### src/rtl/pdm_mic_emulator.sv
// PDM microphone emulator: PCM samples in over valid/ready, first-order sigma-delta
// bitstream out, launched on the mic_clk half-period chosen by channel.
module pdm_mic_emulator #(
  parameter int PCM_WIDTH = 16
) (
  input  logic                        clk,
  input  logic                        rst,
  input  logic signed [PCM_WIDTH-1:0] pcm_in,
  input  logic                        pcm_valid,
  output logic                        pcm_ready,
  input  logic [7:0]                  dec_num,
  input  logic                        mic_clk,
  input  logic                        channel,
  output logic                        data_out,
  output logic                        data_oe,
  output logic                        underrun
);

  localparam int W = PCM_WIDTH;

  logic         sync0_q, sync0_d, sync1_q, sync1_d, hist_q, hist_d;
  logic [1:0]   count_q, count_d;
  logic [W-1:0] fifo_q [2];
  logic [W-1:0] fifo_d [2];
  logic [W-1:0] cur_q, cur_d;
  logic [W-1:0] acc_q, acc_d;
  logic [7:0]   bit_cntr_q, bit_cntr_d;
  logic         data_out_q, data_out_d;
  logic         data_oe_q, data_oe_d;
  logic         underrun_q, underrun_d;

  logic         rise, fall, active, due, push, pop;
  logic [1:0]   level_after_pop;
  logic [W-1:0] sample, offset;
  logic [W:0]   sum;

  assign pcm_ready = (count_q != 2'd2) && !rst;
  assign data_out  = data_out_q;
  assign data_oe   = data_oe_q;
  assign underrun  = underrun_q;

  always_comb begin
    // NOTE: every _d gets its default first so no path through this block infers a latch.
    sync0_d    = mic_clk;
    sync1_d    = sync0_q;
    hist_d     = sync1_q;
    count_d    = count_q;
    fifo_d     = fifo_q;
    cur_d      = cur_q;
    acc_d      = acc_q;
    bit_cntr_d = bit_cntr_q;
    data_out_d = data_out_q;
    data_oe_d  = data_oe_q;

    rise   = sync1_q & ~hist_q;
    fall   = ~sync1_q & hist_q;
    active = channel ? rise : fall;
    due    = active && (bit_cntr_q == 8'd0);
    pop    = due && (count_q != 2'd0);
    push   = pcm_valid && pcm_ready;

    underrun_d = due && (count_q == 2'd0);

    if (rise)      data_oe_d = channel;
    else if (fall) data_oe_d = ~channel;

    // The bit emitted on a pop edge already uses the freshly popped sample.
    sample = pop ? fifo_q[0] : cur_q;
    offset = sample ^ {1'b1, {(W-1){1'b0}}};
    sum    = {1'b0, acc_q} + {1'b0, offset};

    if (active) begin
      data_out_d = sum[W];
      acc_d      = sum[W-1:0];
      bit_cntr_d = (bit_cntr_q >= dec_num) ? 8'd0 : bit_cntr_q + 8'd1;
    end

    if (pop) begin
      cur_d     = fifo_q[0];
      fifo_d[0] = fifo_q[1];
    end

    // A push lands behind whatever survives this cycle's pop.
    level_after_pop = count_q - {1'b0, pop};
    if (push) fifo_d[level_after_pop[0]] = pcm_in;
    count_d = level_after_pop + {1'b0, push};
  end

  always_ff @(posedge clk) begin
    if (rst) begin
      sync0_q    <= 1'b0;
      sync1_q    <= 1'b0;
      hist_q     <= 1'b0;
      count_q    <= 2'd0;
      cur_q      <= '0;
      acc_q      <= '0;
      bit_cntr_q <= 8'd0;
      data_out_q <= 1'b0;
      data_oe_q  <= 1'b0;
      underrun_q <= 1'b0;
    end else begin
      sync0_q    <= sync0_d;
      sync1_q    <= sync1_d;
      hist_q     <= hist_d;
      count_q    <= count_d;
      cur_q      <= cur_d;
      acc_q      <= acc_d;
      bit_cntr_q <= bit_cntr_d;
      data_out_q <= data_out_d;
      data_oe_q  <= data_oe_d;
      underrun_q <= underrun_d;
    end
  end

  // NOTE: FIFO storage is not reset; count_q alone decides which entries are valid.
  always_ff @(posedge clk) begin
    fifo_q <= fifo_d;
  end

endmodule

### config.mk
export PLATFORM = ihp-sg13g2
export DESIGN_NAME = pdm_mic_emulator
export DESIGN_NICKNAME = d
export VERILOG_FILES = /design/src/rtl/pdm_mic_emulator.sv
export SDC_FILE = /design/constraint.sdc
export NUM_CORES = 1
export LEC_CHECK = 0
export BUFFER_PORTS_ARGS = -buffer_cell sg13g2_buf_2
export CAP_MARGIN = 10
export CORE_MARGIN = 22
export CORE_UTILIZATION = 23
export CTS_BUF_LIST = sg13g2_buf_8
export CTS_CLUSTER_SIZE = 5
export DETAILED_ROUTE_END_ITERATION = 7
export PLACE_DENSITY = 0.49
export SETUP_SLACK_MARGIN = 0.05
export SYNTH_ARGS = -nofsm -noshare
export SYNTH_HDL_FRONTEND = slang
export SYNTH_SLANG_ARGS = --single-unit
export TNS_END_PERCENT = 30
### constraint.sdc
create_clock -name clk -period 3.2 [get_ports clk]
set_clock_uncertainty 0.1 [all_clocks]
set_input_delay 0.32 -clock clk [delete_from_list [all_inputs] [get_ports clk]]
set_output_delay 0.32 -clock clk [all_outputs]
set_load 0.01 [all_outputs]
# --- Word level (Yosys, flattened, before mapping) ---
# Cells that the tools add are included.
totals:
  elab_cells: 48
  reg_bits: 80
classes:
  bitwise: 7
  magnitude_cmp: 3
  muxes: 10
  n_reduce_logical: 11
  eq_ne: 1
  add_sub_neg: 4
ops:
  columns: ["cell", "count"]
  rows:
  - ["$mux 16", 3]
  - ["$bwmux 32", 1]
  - ["$mux 32", 1]
  - ["$add 16x16->17", 1]
  - ["$demux 16 s1", 1]
  - ["$add 8x1->8 const B", 1]
  - ["$ge 8x8->1", 1]
  - ["$logic_not 8->1", 1]
  - ["$mux 8", 1]
  - ["$logic_and 1x1->1", 6]
  - ["$not 1->1", 4]
  - ["$reduce_bool 2->1", 2]
  - ["$mux 1", 3]
  - ["$add 2x1->2", 1]
  - ["$and 1x1->1", 2]
  - ["$ge 2x2->1 const B", 1]
  - ["$logic_not 2->1", 1]
  - ["$lt 2x1->1 const B", 1]
  - ["$ne 2x2->1 const B", 1]
  - ["$not 1->2", 1]
  - ["$sub 2x1->2", 1]
  - ["$logic_not 1->1", 1]

# --- Depth between registers and ports, before layout ---
# Gate-level depths: netlist (run 1).
logic_depth:
  depth_word: 13
  mapped_depth: 17
  ltp_nobuf: 13

# --- Worst setup path after synthesis (run 1) ---
# Ideal clock, no wire load.
synth_path:
  path_type: "in2reg"
  startpoint: "input channel"
  endpoint: "register acc_q[15]"
  arrival_time_ns: 2.099
  setup_slack_ns: 0.880
  stages: 16
  path_cell_list: "nor2_1 a22oi_1 buf_2 nor3_1 buf_2 mux2_1 or3_1 or4_1 a21oi_2 a21o_1 a22oi_1 or2_1 buf_1 or3_1 a21oi_2 mux2_1"
synth_via:
  elab_chain_len: 6
synth_rtl:
  columns: ["element", "line_no", "text"]
  rows:
  - ["start: declaration", "13", "input logic channel,"]
  - ["$mux 1 (*)", "57", "active = channel ? rise : fall;"]
  - ["$logic_and 1x1->1", "58", "due = active && (bit_cntr_q == 8'd0);"]
  - ["$logic_and 1x1->1", "59", "pop = due && (count_q != 2'd0);"]
  - ["$mux 16", null, null]
  - ["$not 1->1 (no line)", null, null]
  - ["$add 16x16->17", "70", "sum = {1'b0, acc_q} + {1'b0, offset};"]
  - ["end signal: assignment", "96", "acc_q <= '0;"]
  - ["end signal: assignment", "107", "acc_q <= acc_d;"]
  - ["end: declaration", "26", "logic [W-1:0] acc_q, acc_d;"]
# Every way passes the cells marked *; elsewhere a longest branch is shown, timed or not.
# A chain may end at the register's enable or synchronous reset.

# --- Worst setup path after layout (run 1) ---
layout_path:
  startpoint: "register sync1_q (netlist: hist_d)"
  endpoint: "register acc_q[15]"
layout_via:
  elab_chain_len: 8
  elab_cells_between_ends: 9
layout_rtl:
  columns: ["element", "line_no", "text"]
  rows:
  - ["start: declaration", "21", "logic sync0_q, sync0_d, sync1_q, sync1_d, hist_q, hist_d;"]
  - ["start signal: assignment", "103", "sync1_q <= sync1_d;"]
  - ["$not 1->1", "56", "fall = ~sync1_q & hist_q;"]
  - ["$and 1x1->1", "56", null]
  - ["$mux 1 (*)", "57", null]
  - ["$logic_and 1x1->1", "58", null]
  - ["$logic_and 1x1->1", "59", null]
  - ["$mux 16", null, null]
  - ["$not 1->1 (no line)", null, null]
  - ["$add 16x16->17", "70", null]
# Marks and branches as above.

==> impl_metrics.toml, run 1 <==
[outcome]
status = "finished, violations left"
violations_in_the_final_reports = "max-fanout violations"

[die]
chipWidth_microns = 233
design.portCount = 33
die-height_microns = 233
n_tap_cell = 0
row_count = 49
core_region_area_sq_um = 34900
initial_core_util_pct = 23.4
die_area_sq_um = 54200

[clock_network]
numCtsBuffers = 17
cts.repair.resized = 0
number_of_buffers_inserted_to_repair_setup_after_cts = 0
tritoncts = "done"
cts_max_path_buffers = 2
ctsRootBufferMaster = "buf_8"
clkSinkCount = 80
cts_hold_buffers = 0
clock_tree.htree_level_count = 4
clk_pin_slew_ns = 0.03
clock_latency_ns = 0.23

[power]
power.density_cell_area_nw_per_um2 = 259
power.leakage_uw = 1.63
ir_worst_vdd_mv = 1.67
p_total_uw = 2430

[layout]
drive_gt1_share_pct = 10.3
design.final.nets = 625
finalNonFillerCells = 594
postLayoutCellArea_sq_um = 9390
antenna_cells = 0
area_growth_pct = 14.6

[global_route]
grt_start_max_net_pins = 17
grt-ovfl-total = 0
antenna_found_initial = 0
global_route_wire_length_before_repair_microns = 21800
grt.total_usage_pct = 3.53
first_global_vias = 3512

[critical_path]
worstPathCellList = "nor2b_2, mux2_2, nand4_1, buf_1, buf_1, a221oi_1, nand2_1, nand4_1, a21oi_2, a21oi_2, nor4_1, nor4_1, o21ai_1, a21oi_2, mux2_1"
rr_worst_depth = 15
crit_path_max_incr_delay_ns = 0.36
critical-path-top-delay-family = "simple AND/OR/NAND/NOR gates"
critical_path_peak_fanout = 8
worst_setup_startpoint = "hist_d"
critical-path-top-cell-by-count = "a21oi_2"
path_buf_inv = 2
cp_data_arrival_time_ns = 2.69
regToRegStartpoint = "hist_d"
timing.reg2reg.setup_slack_ns = 0.52
cp-endpoint = "acc_q[15]"
worstReg2RegEnd = "acc_q[15]"
setup.worst_path.end_class = "register"
data_required_time_at_the_worst_endpoint_ns = 3.21
timing_worst_setup_path_type = "reg -> reg"
timing.critical_path.slowest_stage_cell = "nand4_1"
timing.critical_path.from_type = "register"
number_of_gates_on_the_worst_path_with_buffers_counted = 15

[place]
globalplace.congestion = 0.495
place.detailed.instances = 577
io_buffers = 32
place_area_sq_um = 8990
dpl.hpwl_microns = 10600

[synthesis]
synth.ff_latch_count = 80
post_synth.cell_area_avg_sq_um = 17.5
yosys.area.top_type_share_pct = 47.8
ys_types = 35
synth_top_area_cells = "dfrbpq_1 (48%), mux2_1 (14%), nor2_1 (5.4%), xnor2_1 (3.7%), nand2_1 (3.0%)"
commonest_register_cell_after_synthesis = "dfrbpq_1"
yosysWarnings = 1
synth_area_leader_cell = "dfrbpq_1"
mappedNetlistArea_sq_um = 8190
synth-seq-area-share_pct = 47.8
number_of_instances_in_the_synthesized_netlist = 468

[routing]
via_count = 3243
drt_iter0_drc = 119
wl_per_cell_microns = 23.0
route.final.wire_length_microns = 13700
remaining_number_of_nets_flagged_by_the_antenna_check_after_routing = 0
post-route-drc-count = 0
drt-pass1-iter-count = 4
via_per_inst = 5.46

[sta]
finalCriticalPeriod_ns = 2.68
slew_headroom_pct = 83.6
slew_violations = 0
final_setup_tns_ns = 0
drv_fanout = 1
setup_viol = 0
fmaxAchievable_ghz = 0.374
final_hold_viol_count = 0
fin_worst_hold_slack_ns = 0.148
rsz0062_at_grt = "false"
layout_worst_path_cycle_share_pct = 83.7
worst_pin_slew_ns = 0.412

[job]
drv_cap = 0

[hold_path]
worstHoldPathType = "in -> reg"
==> through the flow <==
stage	utilization, %	setup WS, ns
floorplan	-	0.880
global placement	25.7	0.499
detailed placement	25.7	0.456
CTS	26.9	0.511
global route	26.9	0.285
finish	26.9	0.523
==> synthesized netlist by cell type (2+ instances only) <==
cell / n
buf_1: 18
nor4_2: 2
nand4_1: 3
buf_2: 3
o21ai_1: 21
a221oi_1: 5
buf_4: 4
inv_1: 12
a21oi_1: 23
nor2_1: 61
a21o_1: 3
nor3_1: 10
or2_1: 8
xnor2_1: 21
a21oi_2: 3
mux2_1: 65
xor2_1: 14
nor4_1: 5
nand3_1: 7
and2_1: 9
a22oi_1: 8
nor2b_2: 2
or3_1: 5
dfrbpq_1: 80
nand2b_1: 9
mux2_2: 3
nand2_1: 34
nor2b_1: 23
==> cells by family (layout without fill, tap and decap cells) <==
group / count (synthesis) / count (layout) / share of synthesized area [%]
DFF: 80 / 80 / 47.8
other: 1 / 80 / 0.0886
xor gates and xnor gates: 35 / 35 / 6.20
muxes: 68 / 68 / 15.1
buffers and inverters: 38 / 85 / 3.72
AOI/OAI and AO/OA: 63 / 63 / 7.81
and+or+nand+nor: 183 / 183 / 19.2
==> where the power goes <==
| group | total [uW] | internal (uW) | switching [uW] |
|---|---|---|---|
| Combinational | 208 | 126 | 82.5 |
| Clock | 645 | 386 | 257 |
| Sequential | 1580 | 1520 | 59.6 |
| Total | 2430 | 2030 | 399 |
==> layout make-up <==
| class | count | area [sq um] |
|---|---|---|
| inverters | 12 | 65.3 |
| repair buffers | 56 | 464 |
| multi-input cells | 349 | 3960 |
| tie cells | 80 | 581 |
| fillers | 2384 | 25500 |
| flip-flops and latches | 80 | 3920 |
| clock buffers | 17 | 401 |
==> worst min path at each step <==
| stage | from | end | slack [ns] | depth (start not counted) |
|---|---|---|---|---|
| after floorplan | sync0_q | hist_d | 0.15 | 1 |
| after global placement | sync0_q | hist_d | 0.15 | 1 |
| after detailed placement | sync0_q | hist_d | 0.15 | 1 |
| after CTS | mic_clk | sync0_q | 0.13 | 2 |
| after global routing | mic_clk | sync0_q | 0.13 | 2 |
| final | mic_clk | sync0_q | 0.15 | 2 |
==> registers in the layout, indices dropped and copies added (netlist names) <==
| signal | count |
|---|---|
| acc_q | 16 |
| bit_cntr_q | 8 |
| data_oe | 1 |
| cur_q | 16 |
| hist_q | 1 |
| sync0_q | 1 |
| count_q | 2 |
| fifo_q | 32 |
| data_out | 1 |
| underrun | 1 |
| hist_d | 1 |
==> cell usage in the layout (no fill, tap or decap) <==
cell type,Yosys,routed
buf_1,18,24
nor3_1,10,10
nand2b_2,1,1
a22oi_1,8,8
a21oi_2,3,3
or4_1,1,1
tiehi,1,80
nand3b_1,1,1
nor2_2,1,1
nor4_2,2,2
and3_1,1,1
mux2_2,3,3
o21ai_1,21,21
dfrbpq_1,80,80
nor2b_1,23,23
buf_2,3,32
nand2_1,34,34
inv_1,12,12
and2_1,9,9
or2_1,8,8
mux2_1,65,65
nand4_1,3,3
nor4_1,5,5
nand3_1,7,7
nor2_1,61,61
a221oi_1,5,5
a21oi_1,23,23
nand2b_1,9,9
nor2b_2,2,2
or3_1,5,5
xor2_1,14,14
xnor2_1,21,21
buf_8,1,17
a21o_1,3,3
==> metal layers <==
metal	track usage (%)	share of wire [%]	routed length (microns)
Metal2	7.69	49	6680
Metal4	0	0.78	106
Metal3	6.50	50	6880
Metal5	0	0	0
Note: power is estimated with default switching activity, not from simulation.
==> run 2, diff against run 1 <==
--- a/config.mk
+++ b/config.mk
@@ -5,6 +5,7 @@
 export SDC_FILE = /design/constraint.sdc
 export NUM_CORES = 1
 export LEC_CHECK = 0
+export ABC_AREA = 1
 export BUFFER_PORTS_ARGS = -buffer_cell sg13g2_buf_2
 export CAP_MARGIN = 10
 export CORE_MARGIN = 22
@@ -12,7 +13,7 @@
 export CTS_BUF_LIST = sg13g2_buf_8
 export CTS_CLUSTER_SIZE = 5
 export DETAILED_ROUTE_END_ITERATION = 7
-export PLACE_DENSITY = 0.49
+export PLACE_DENSITY = 0.5
 export SETUP_SLACK_MARGIN = 0.05
 export SYNTH_ARGS = -nofsm -noshare
 export SYNTH_HDL_FRONTEND = slang
==> constraint.sdc (replaced) <==
create_clock -name clk -period 2.5 [get_ports clk]
set_clock_uncertainty 0.1 [all_clocks]
set_input_delay 0.25 -clock clk [delete_from_list [all_inputs] [get_ports clk]]
set_output_delay 0.25 -clock clk [all_outputs]
set_load 0.01 [all_outputs]
==> impl_metrics.toml, run 2 <==
[clock_network]
clock_latency_ns = 0.23
cts_max_path_buffers = 2
tritoncts = "done"
clock_tree.htree_level_count = 4
clk_pin_slew_ns = 0.03
clkSinkCount = 80
cts_hold_buffers = 0
ctsRootBufferMaster = "buf_8"
numCtsBuffers = 17

[critical_path]
timing.critical_path.slowest_stage_cell = "dfrbpq_2"
setup.worst_path.end_class = "register"
path_buf_inv = 2
rr_worst_depth = 24
regToRegStartpoint = "bit_cntr_q[5]"
critical_path_peak_fanout = 8
worstReg2RegEnd = "acc_q[14]"
timing.critical_path.from_type = "register"
critical-path-top-cell-by-count = "nand2_2"
critical-path-top-delay-family = "simple AND/OR/NAND/NOR gates"
timing_worst_setup_path_type = "reg -> reg"
crit_path_max_incr_delay_ns = 0.19
timing.reg2reg.setup_slack_ns = 0.15
data_required_time_at_the_worst_endpoint_ns = 2.50
worstPathCellList = "nor2_2, nand2_2, nor2_2, nand3_1, buf_8, buf_8, nand2b_1, o21ai_1, nor2_2, nor2_1, nand2_2, nand3_1, nand2_1, nand3_1, nand2_2, nand3_1, nand2_2, nand2_2, nand2_2, nand3_1, nand2_2, nand2_2, xnor2_1, a21oi_1"
cp_data_arrival_time_ns = 2.36

[die]
core_region_area_sq_um = 33200
n_tap_cell = 0
die-height_microns = 227
design.portCount = 33
initial_core_util_pct = 23.3
die_area_sq_um = 51600
chipWidth_microns = 227
row_count = 48

[sta]
setup_viol = 0
layout_worst_path_cycle_share_pct = 94.1
final_hold_viol_count = 0
worst_pin_slew_ns = 0.254
drv_fanout = 1
slew_violations = 0
rsz0062_at_grt = "true"
slew_headroom_pct = 89.9
finalCriticalPeriod_ns = 2.35
fmaxAchievable_ghz = 0.425
worst_slack_ns = 0.147

[routing]
route.metal4.wl_microns = 27
wl_metal2_microns = 7410
post-route-drc-count = 0
remaining_number_of_nets_flagged_by_the_antenna_check_after_routing = 0
drt_iter0_drc = 112
via_per_inst = 5.16
drt-pass1-iter-count = 4
via_count = 3590
metal3_wl_microns = 6250
wl_per_cell_microns = 19.7
route.final.wire_length_microns = 13700

[synthesis]
yosys.area.top_type_share_pct = 50.8
synth-seq-area-share_pct = 50.8
synth.ff_latch_count = 80
synth_area_leader_cell = "dfrbpq_1"
post_synth.cell_area_avg_sq_um = 14.8
commonest_register_cell_after_synthesis = "dfrbpq_1"
synth_top_area_cells = "dfrbpq_1 (51%), nor2_1 (6.7%), a21oi_1 (6.6%), nand2_1 (5.0%), o21ai_1 (4.3%)"
ys_types = 29
number_of_instances_in_the_synthesized_netlist = 520
yosysMostFrequentCell = "dfrbpq_1"
commonest_cells_post_synth = "dfrbpq_1 (80), nor2_1 (71), a21oi_1 (56)"
mappedNetlistArea_sq_um = 7720
yosysWarnings = 1

[layout]
largest_reg_flops = 32
area_growth_pct = 21.9
largestRegisters = "fifo_q: 32 flops, acc_q: 16 flops, cur_q: 16 flops"
antenna_cells = 0
drive_gt1_share_pct = 14.5
design.final.nets = 727
final_common_cell = "tiehi"
layout.cells.most_common_list = "tiehi (80), dfrbpq_1 (74), nor2_1 (69)"
postLayoutCellArea_sq_um = 9410
largest_register = "fifo_q"

[job]
drv_cap = 0

[global_route]
global_route_wire_length_before_repair_microns = 21700
grt_start_max_net_pins = 17
grt.total_usage_pct = 3.66
first_global_vias = 3723
antenna_found_initial = 0
grt-ovfl-total = 0

[hold_path]
worstHoldPathType = "in -> reg"
holdPathStages = 2
startpoint_of_the_most_critical_hold_path = "mic_clk"
worst_min_delay_path_endpoint = "sync0_q"

[outcome]
violations_in_the_final_reports = "max-fanout violations"
status = "finished, violations left"

[place]
place_area_sq_um = 8730
globalplace.congestion = 0.475
dpl.hpwl_microns = 10700
io_buffers = 32
pre_cts_slack_ns = 0.0806

[power]
ir_worst_vdd_mv = 2.91
power.leakage_uw = 1.52
power.density_cell_area_nw_per_um2 = 329
## run 2: per-layer routing
layer	track usage, %	share of wire (%)	up-vias
Metal1	-	-	2035
Metal2	8.44	54	1542
Metal3	6.41	46	13
Metal4	0	0.20	0
Metal5	0	0	-
## run 2: worst max-delay path by stage
stage                   from  slack [ns]  depth (start not counted)        end
2_1_floorplan        channel        0.39                         24  acc_q[14]
3_3_place_gp         channel        0.11                         24   data_out
3_5_place_dp         channel        0.08                         25  acc_q[14]
4_1_cts        bit_cntr_q[4]        0.07                         24  acc_q[14]
5_1_grt        bit_cntr_q[1]       -0.03                         24  acc_q[14]
6_report       bit_cntr_q[5]        0.15                         24  acc_q[14]
## run 2: cells by family after synthesis
group / after synthesis / share of synthesized area [%]
flops: 80 / 50.8
compound gates: 100 / 11.9
xor+xnor: 12 / 2.26
mux: 8 / 1.88
simple gates: 240 / 26.2
buf+inv: 79 / 6.80
other cells: 1 / 0.0941
## run 2: final cells by class
cell class | instances | area (sq um)
Tie cell | 80 | 581
Sequential cell | 80 | 3930
Timing Repair Buffer | 101 | 844
Multi-Input combinational cell | 360 | 3330
Clock buffer | 17 | 401
Inverter | 58 | 327
Fill cell | 2296 | 23800
## run 2: report_power, final
| group | internal, uW | switching [uW] |
|---|---|---|
| logic | 115 | 153 |
| clock network | 494 | 331 |
| registers | 1950 | 45.7 |
| total | 2560 | 530 |
## run 2: through the flow
stage / cells / hold slack [ns] / TNS, ns / total power [uW] / util, %
floorplan: 599 / 0.146 / 0 / 2190 / -
global placement: 651 / 0.149 / 0 / 2280 / 26.3
detailed placement: 651 / 0.149 / 0 / 2280 / 26.3
CTS: 668 / 0.0617 / 0 / 3130 / 27.5
global route: 696 / 0.0601 / -0.0655 / 3230 / 28.4
finish: 696 / 0.0765 / 0 / 3090 / 28.4
## run 2: repair_timing
item | 4_1_cts | 5_1_grt
endpoints found under the setup margin | 0 | 5
setup buffers | 0 | 28
resized for setup | 0 | 21
==> run 3, diff against run 2 <==
--- a/config.mk
+++ b/config.mk
@@ -13,7 +13,8 @@
 export CTS_BUF_LIST = sg13g2_buf_8
 export CTS_CLUSTER_SIZE = 5
 export DETAILED_ROUTE_END_ITERATION = 7
-export PLACE_DENSITY = 0.5
+export PLACE_DENSITY = 0.36
+export REMOVE_ABC_BUFFERS = 1
 export SETUP_SLACK_MARGIN = 0.05
 export SYNTH_ARGS = -nofsm -noshare
 export SYNTH_HDL_FRONTEND = slang
==> impl_metrics.toml, run 3 (synthesized netlist as in run 2, its figures left out) <==
[die]
initial_core_util_pct = 23.3
die-height_microns = 227
die_area_sq_um = 51600
core_region_area_sq_um = 33200
n_tap_cell = 0
design.portCount = 33
chipWidth_microns = 227
row_count = 48

[outcome]
violations_in_the_final_reports = "max-fanout violations"
status = "finished, violations left"

[job]
drv_cap = 0

[routing]
post-route-drc-count = 0
drt-pass1-iter-count = 4
wl_per_cell_microns = 20.7
remaining_number_of_nets_flagged_by_the_antenna_check_after_routing = 0
via_count = 3562
route.final.wire_length_microns = 14400
drt_iter0_drc = 105
via_per_inst = 5.11

[critical_path]
timing.reg2reg.setup_slack_ns = 0.14
setup.worst_path.end_class = "register"
regToRegStartpoint = "bit_cntr_q[6]"
timing.critical_path.from_type = "register"
data_required_time_at_the_worst_endpoint_ns = 2.50
timing_worst_setup_path_type = "reg -> reg"
rr_worst_depth = 24
worstReg2RegEnd = "acc_q[4]"
critical_path_peak_fanout = 8
cp_data_arrival_time_ns = 2.36

[global_route]
grt.total_usage_pct = 3.83
grt_start_max_net_pins = 17
antenna_found_initial = 0
first_global_vias = 3648
global_route_wire_length_before_repair_microns = 22200
grt-ovfl-total = 0

[sta]
final_hold_viol_count = 0
fmaxAchievable_ghz = 0.424
fin_worst_hold_slack_ns = 0.0758
rsz0062_at_grt = "true"
slew_headroom_pct = 87.6
worst_slack_ns = 0.144
setup_viol = 0
final_setup_tns_ns = 0
finalCriticalPeriod_ns = 2.36
slew_violations = 0
layout_worst_path_cycle_share_pct = 94.2
worst_pin_slew_ns = 0.311
drv_fanout = 1

[layout]
largest_reg_flops = 32
area_growth_pct = 21.4
layout.cells.most_common_list = "tiehi (80), dfrbpq_1 (75), buf_1 (69)"
antenna_cells = 0
largest_register = "fifo_q"
final_common_cell = "tiehi"
drive_gt1_share_pct = 13.9
design.final.nets = 728
largestRegisters = "fifo_q: 32 flops, acc_q: 16 flops, cur_q: 16 flops"
post-route-util_pct = 28.2

[clock_network]
clkSinkCount = 80
clock_tree.htree_level_count = 4
cts_hold_buffers = 0
numCtsBuffers = 17
tritoncts = "done"
clk_pin_slew_ns = 0.03
cts_max_path_buffers = 2
ctsRootBufferMaster = "buf_8"
clock_latency_ns = 0.23

[place]
io_buffers = 32
pre_cts_slack_ns = 0.0699
dpl.hpwl_microns = 11000
globalplace.congestion = 0.476

[power]
power.leakage_uw = 1.51
p_total_uw = 3120
power.density_cell_area_nw_per_um2 = 333
ir_worst_vdd_mv = 6.25

[hold_path]
worst_min_delay_path_endpoint = "sync0_q"
worstHoldPathType = "in -> reg"
startpoint_of_the_most_critical_hold_path = "mic_clk"
holdPathStages = 2
-- run 3: changes by cell type in the layout (fill, tap and decap cells not counted), moves of 2 or more --
| cell | change |
|---|---|
| a21oi_1 | +2 |
| buf_8 | -3 |
| nor2_1 | -2 |
| buf_1 | +5 |
| a21oi_2 | -2 |
| buf_2 | -2 |
| nor2_2 | +2 |
-- run 3: worst max-delay path, cell delays in order, from the launching register on --
cell and delay [ns]:
dfrbpq_2 0.20, nor2_2 0.06, nand2_2 0.05, nor2_2 0.11, nand3_1 0.12, buf_4 0.12, buf_1 0.11, o21ai_1 0.17
nand2_1 0.13, nor2b_1 0.11, nand3_1 0.06, buf_1 0.08, buf_1 0.06, buf_1 0.07, buf_1 0.07, buf_1 0.07
buf_1 0.06, buf_1 0.06, buf_1 0.06, buf_1 0.06, buf_1 0.06, buf_1 0.06, buf_1 0.07, nand2b_1 0.06
a21oi_1 0.06
-- run 3: how the worst max path moves through the flow --
stage	from	endpoint	slack, ns	depth (start not counted)
2_1_floorplan	channel	acc_q[14]	-0.86	22
3_3_place_gp	bit_cntr_q[1]	acc_q[15]	0.06	26
3_5_place_dp	channel	acc_q[14]	0.07	25
4_1_cts	bit_cntr_q[1]	acc_q[14]	0.05	24
5_1_grt	bit_cntr_q[7]	acc_q[4]	-0.10	25
6_report	bit_cntr_q[6]	acc_q[4]	0.14	24
-- run 3: where the power goes --
group,internal [uW],total (uW),switching [uW]
Combinational,112,265,153
Sequential,1950,2000,46.7
Clock,495,850,354
Total,2560,3120,553
-- run 3: through the flow --
stage	cells	instance area [sq um]
floorplan	578	8090
global placement	651	8680
detailed placement	651	8680
CTS	668	9080
global route	697	9370
finish	697	9370
-- run 3: layer usage --
layer,wire length (microns),GRT usage (%),vias up
Metal2,7560,8.76,1506
Metal3,6740,6.77,18
Metal4,104,0,0
Metal5,0,0,-
Metal1,-,-,2038
-- run 3: timing repair --
| item | in CTS | in global routing |
|---|---|---|
| resized for setup | 0 | 22 |
| setup buffers | 0 | 29 |
| endpoints found under the setup margin | 0 | 6 |
-- run 3: final cells by class --
class / count / area [sq um]
Fill cell: 2332 / 23800
Multi-Input combinational cell: 360 / 3330
Tie cell: 80 / 581
Timing Repair Buffer: 102 / 806
Clock buffer: 17 / 401
Inverter: 58 / 327
Sequential cell: 80 / 3930
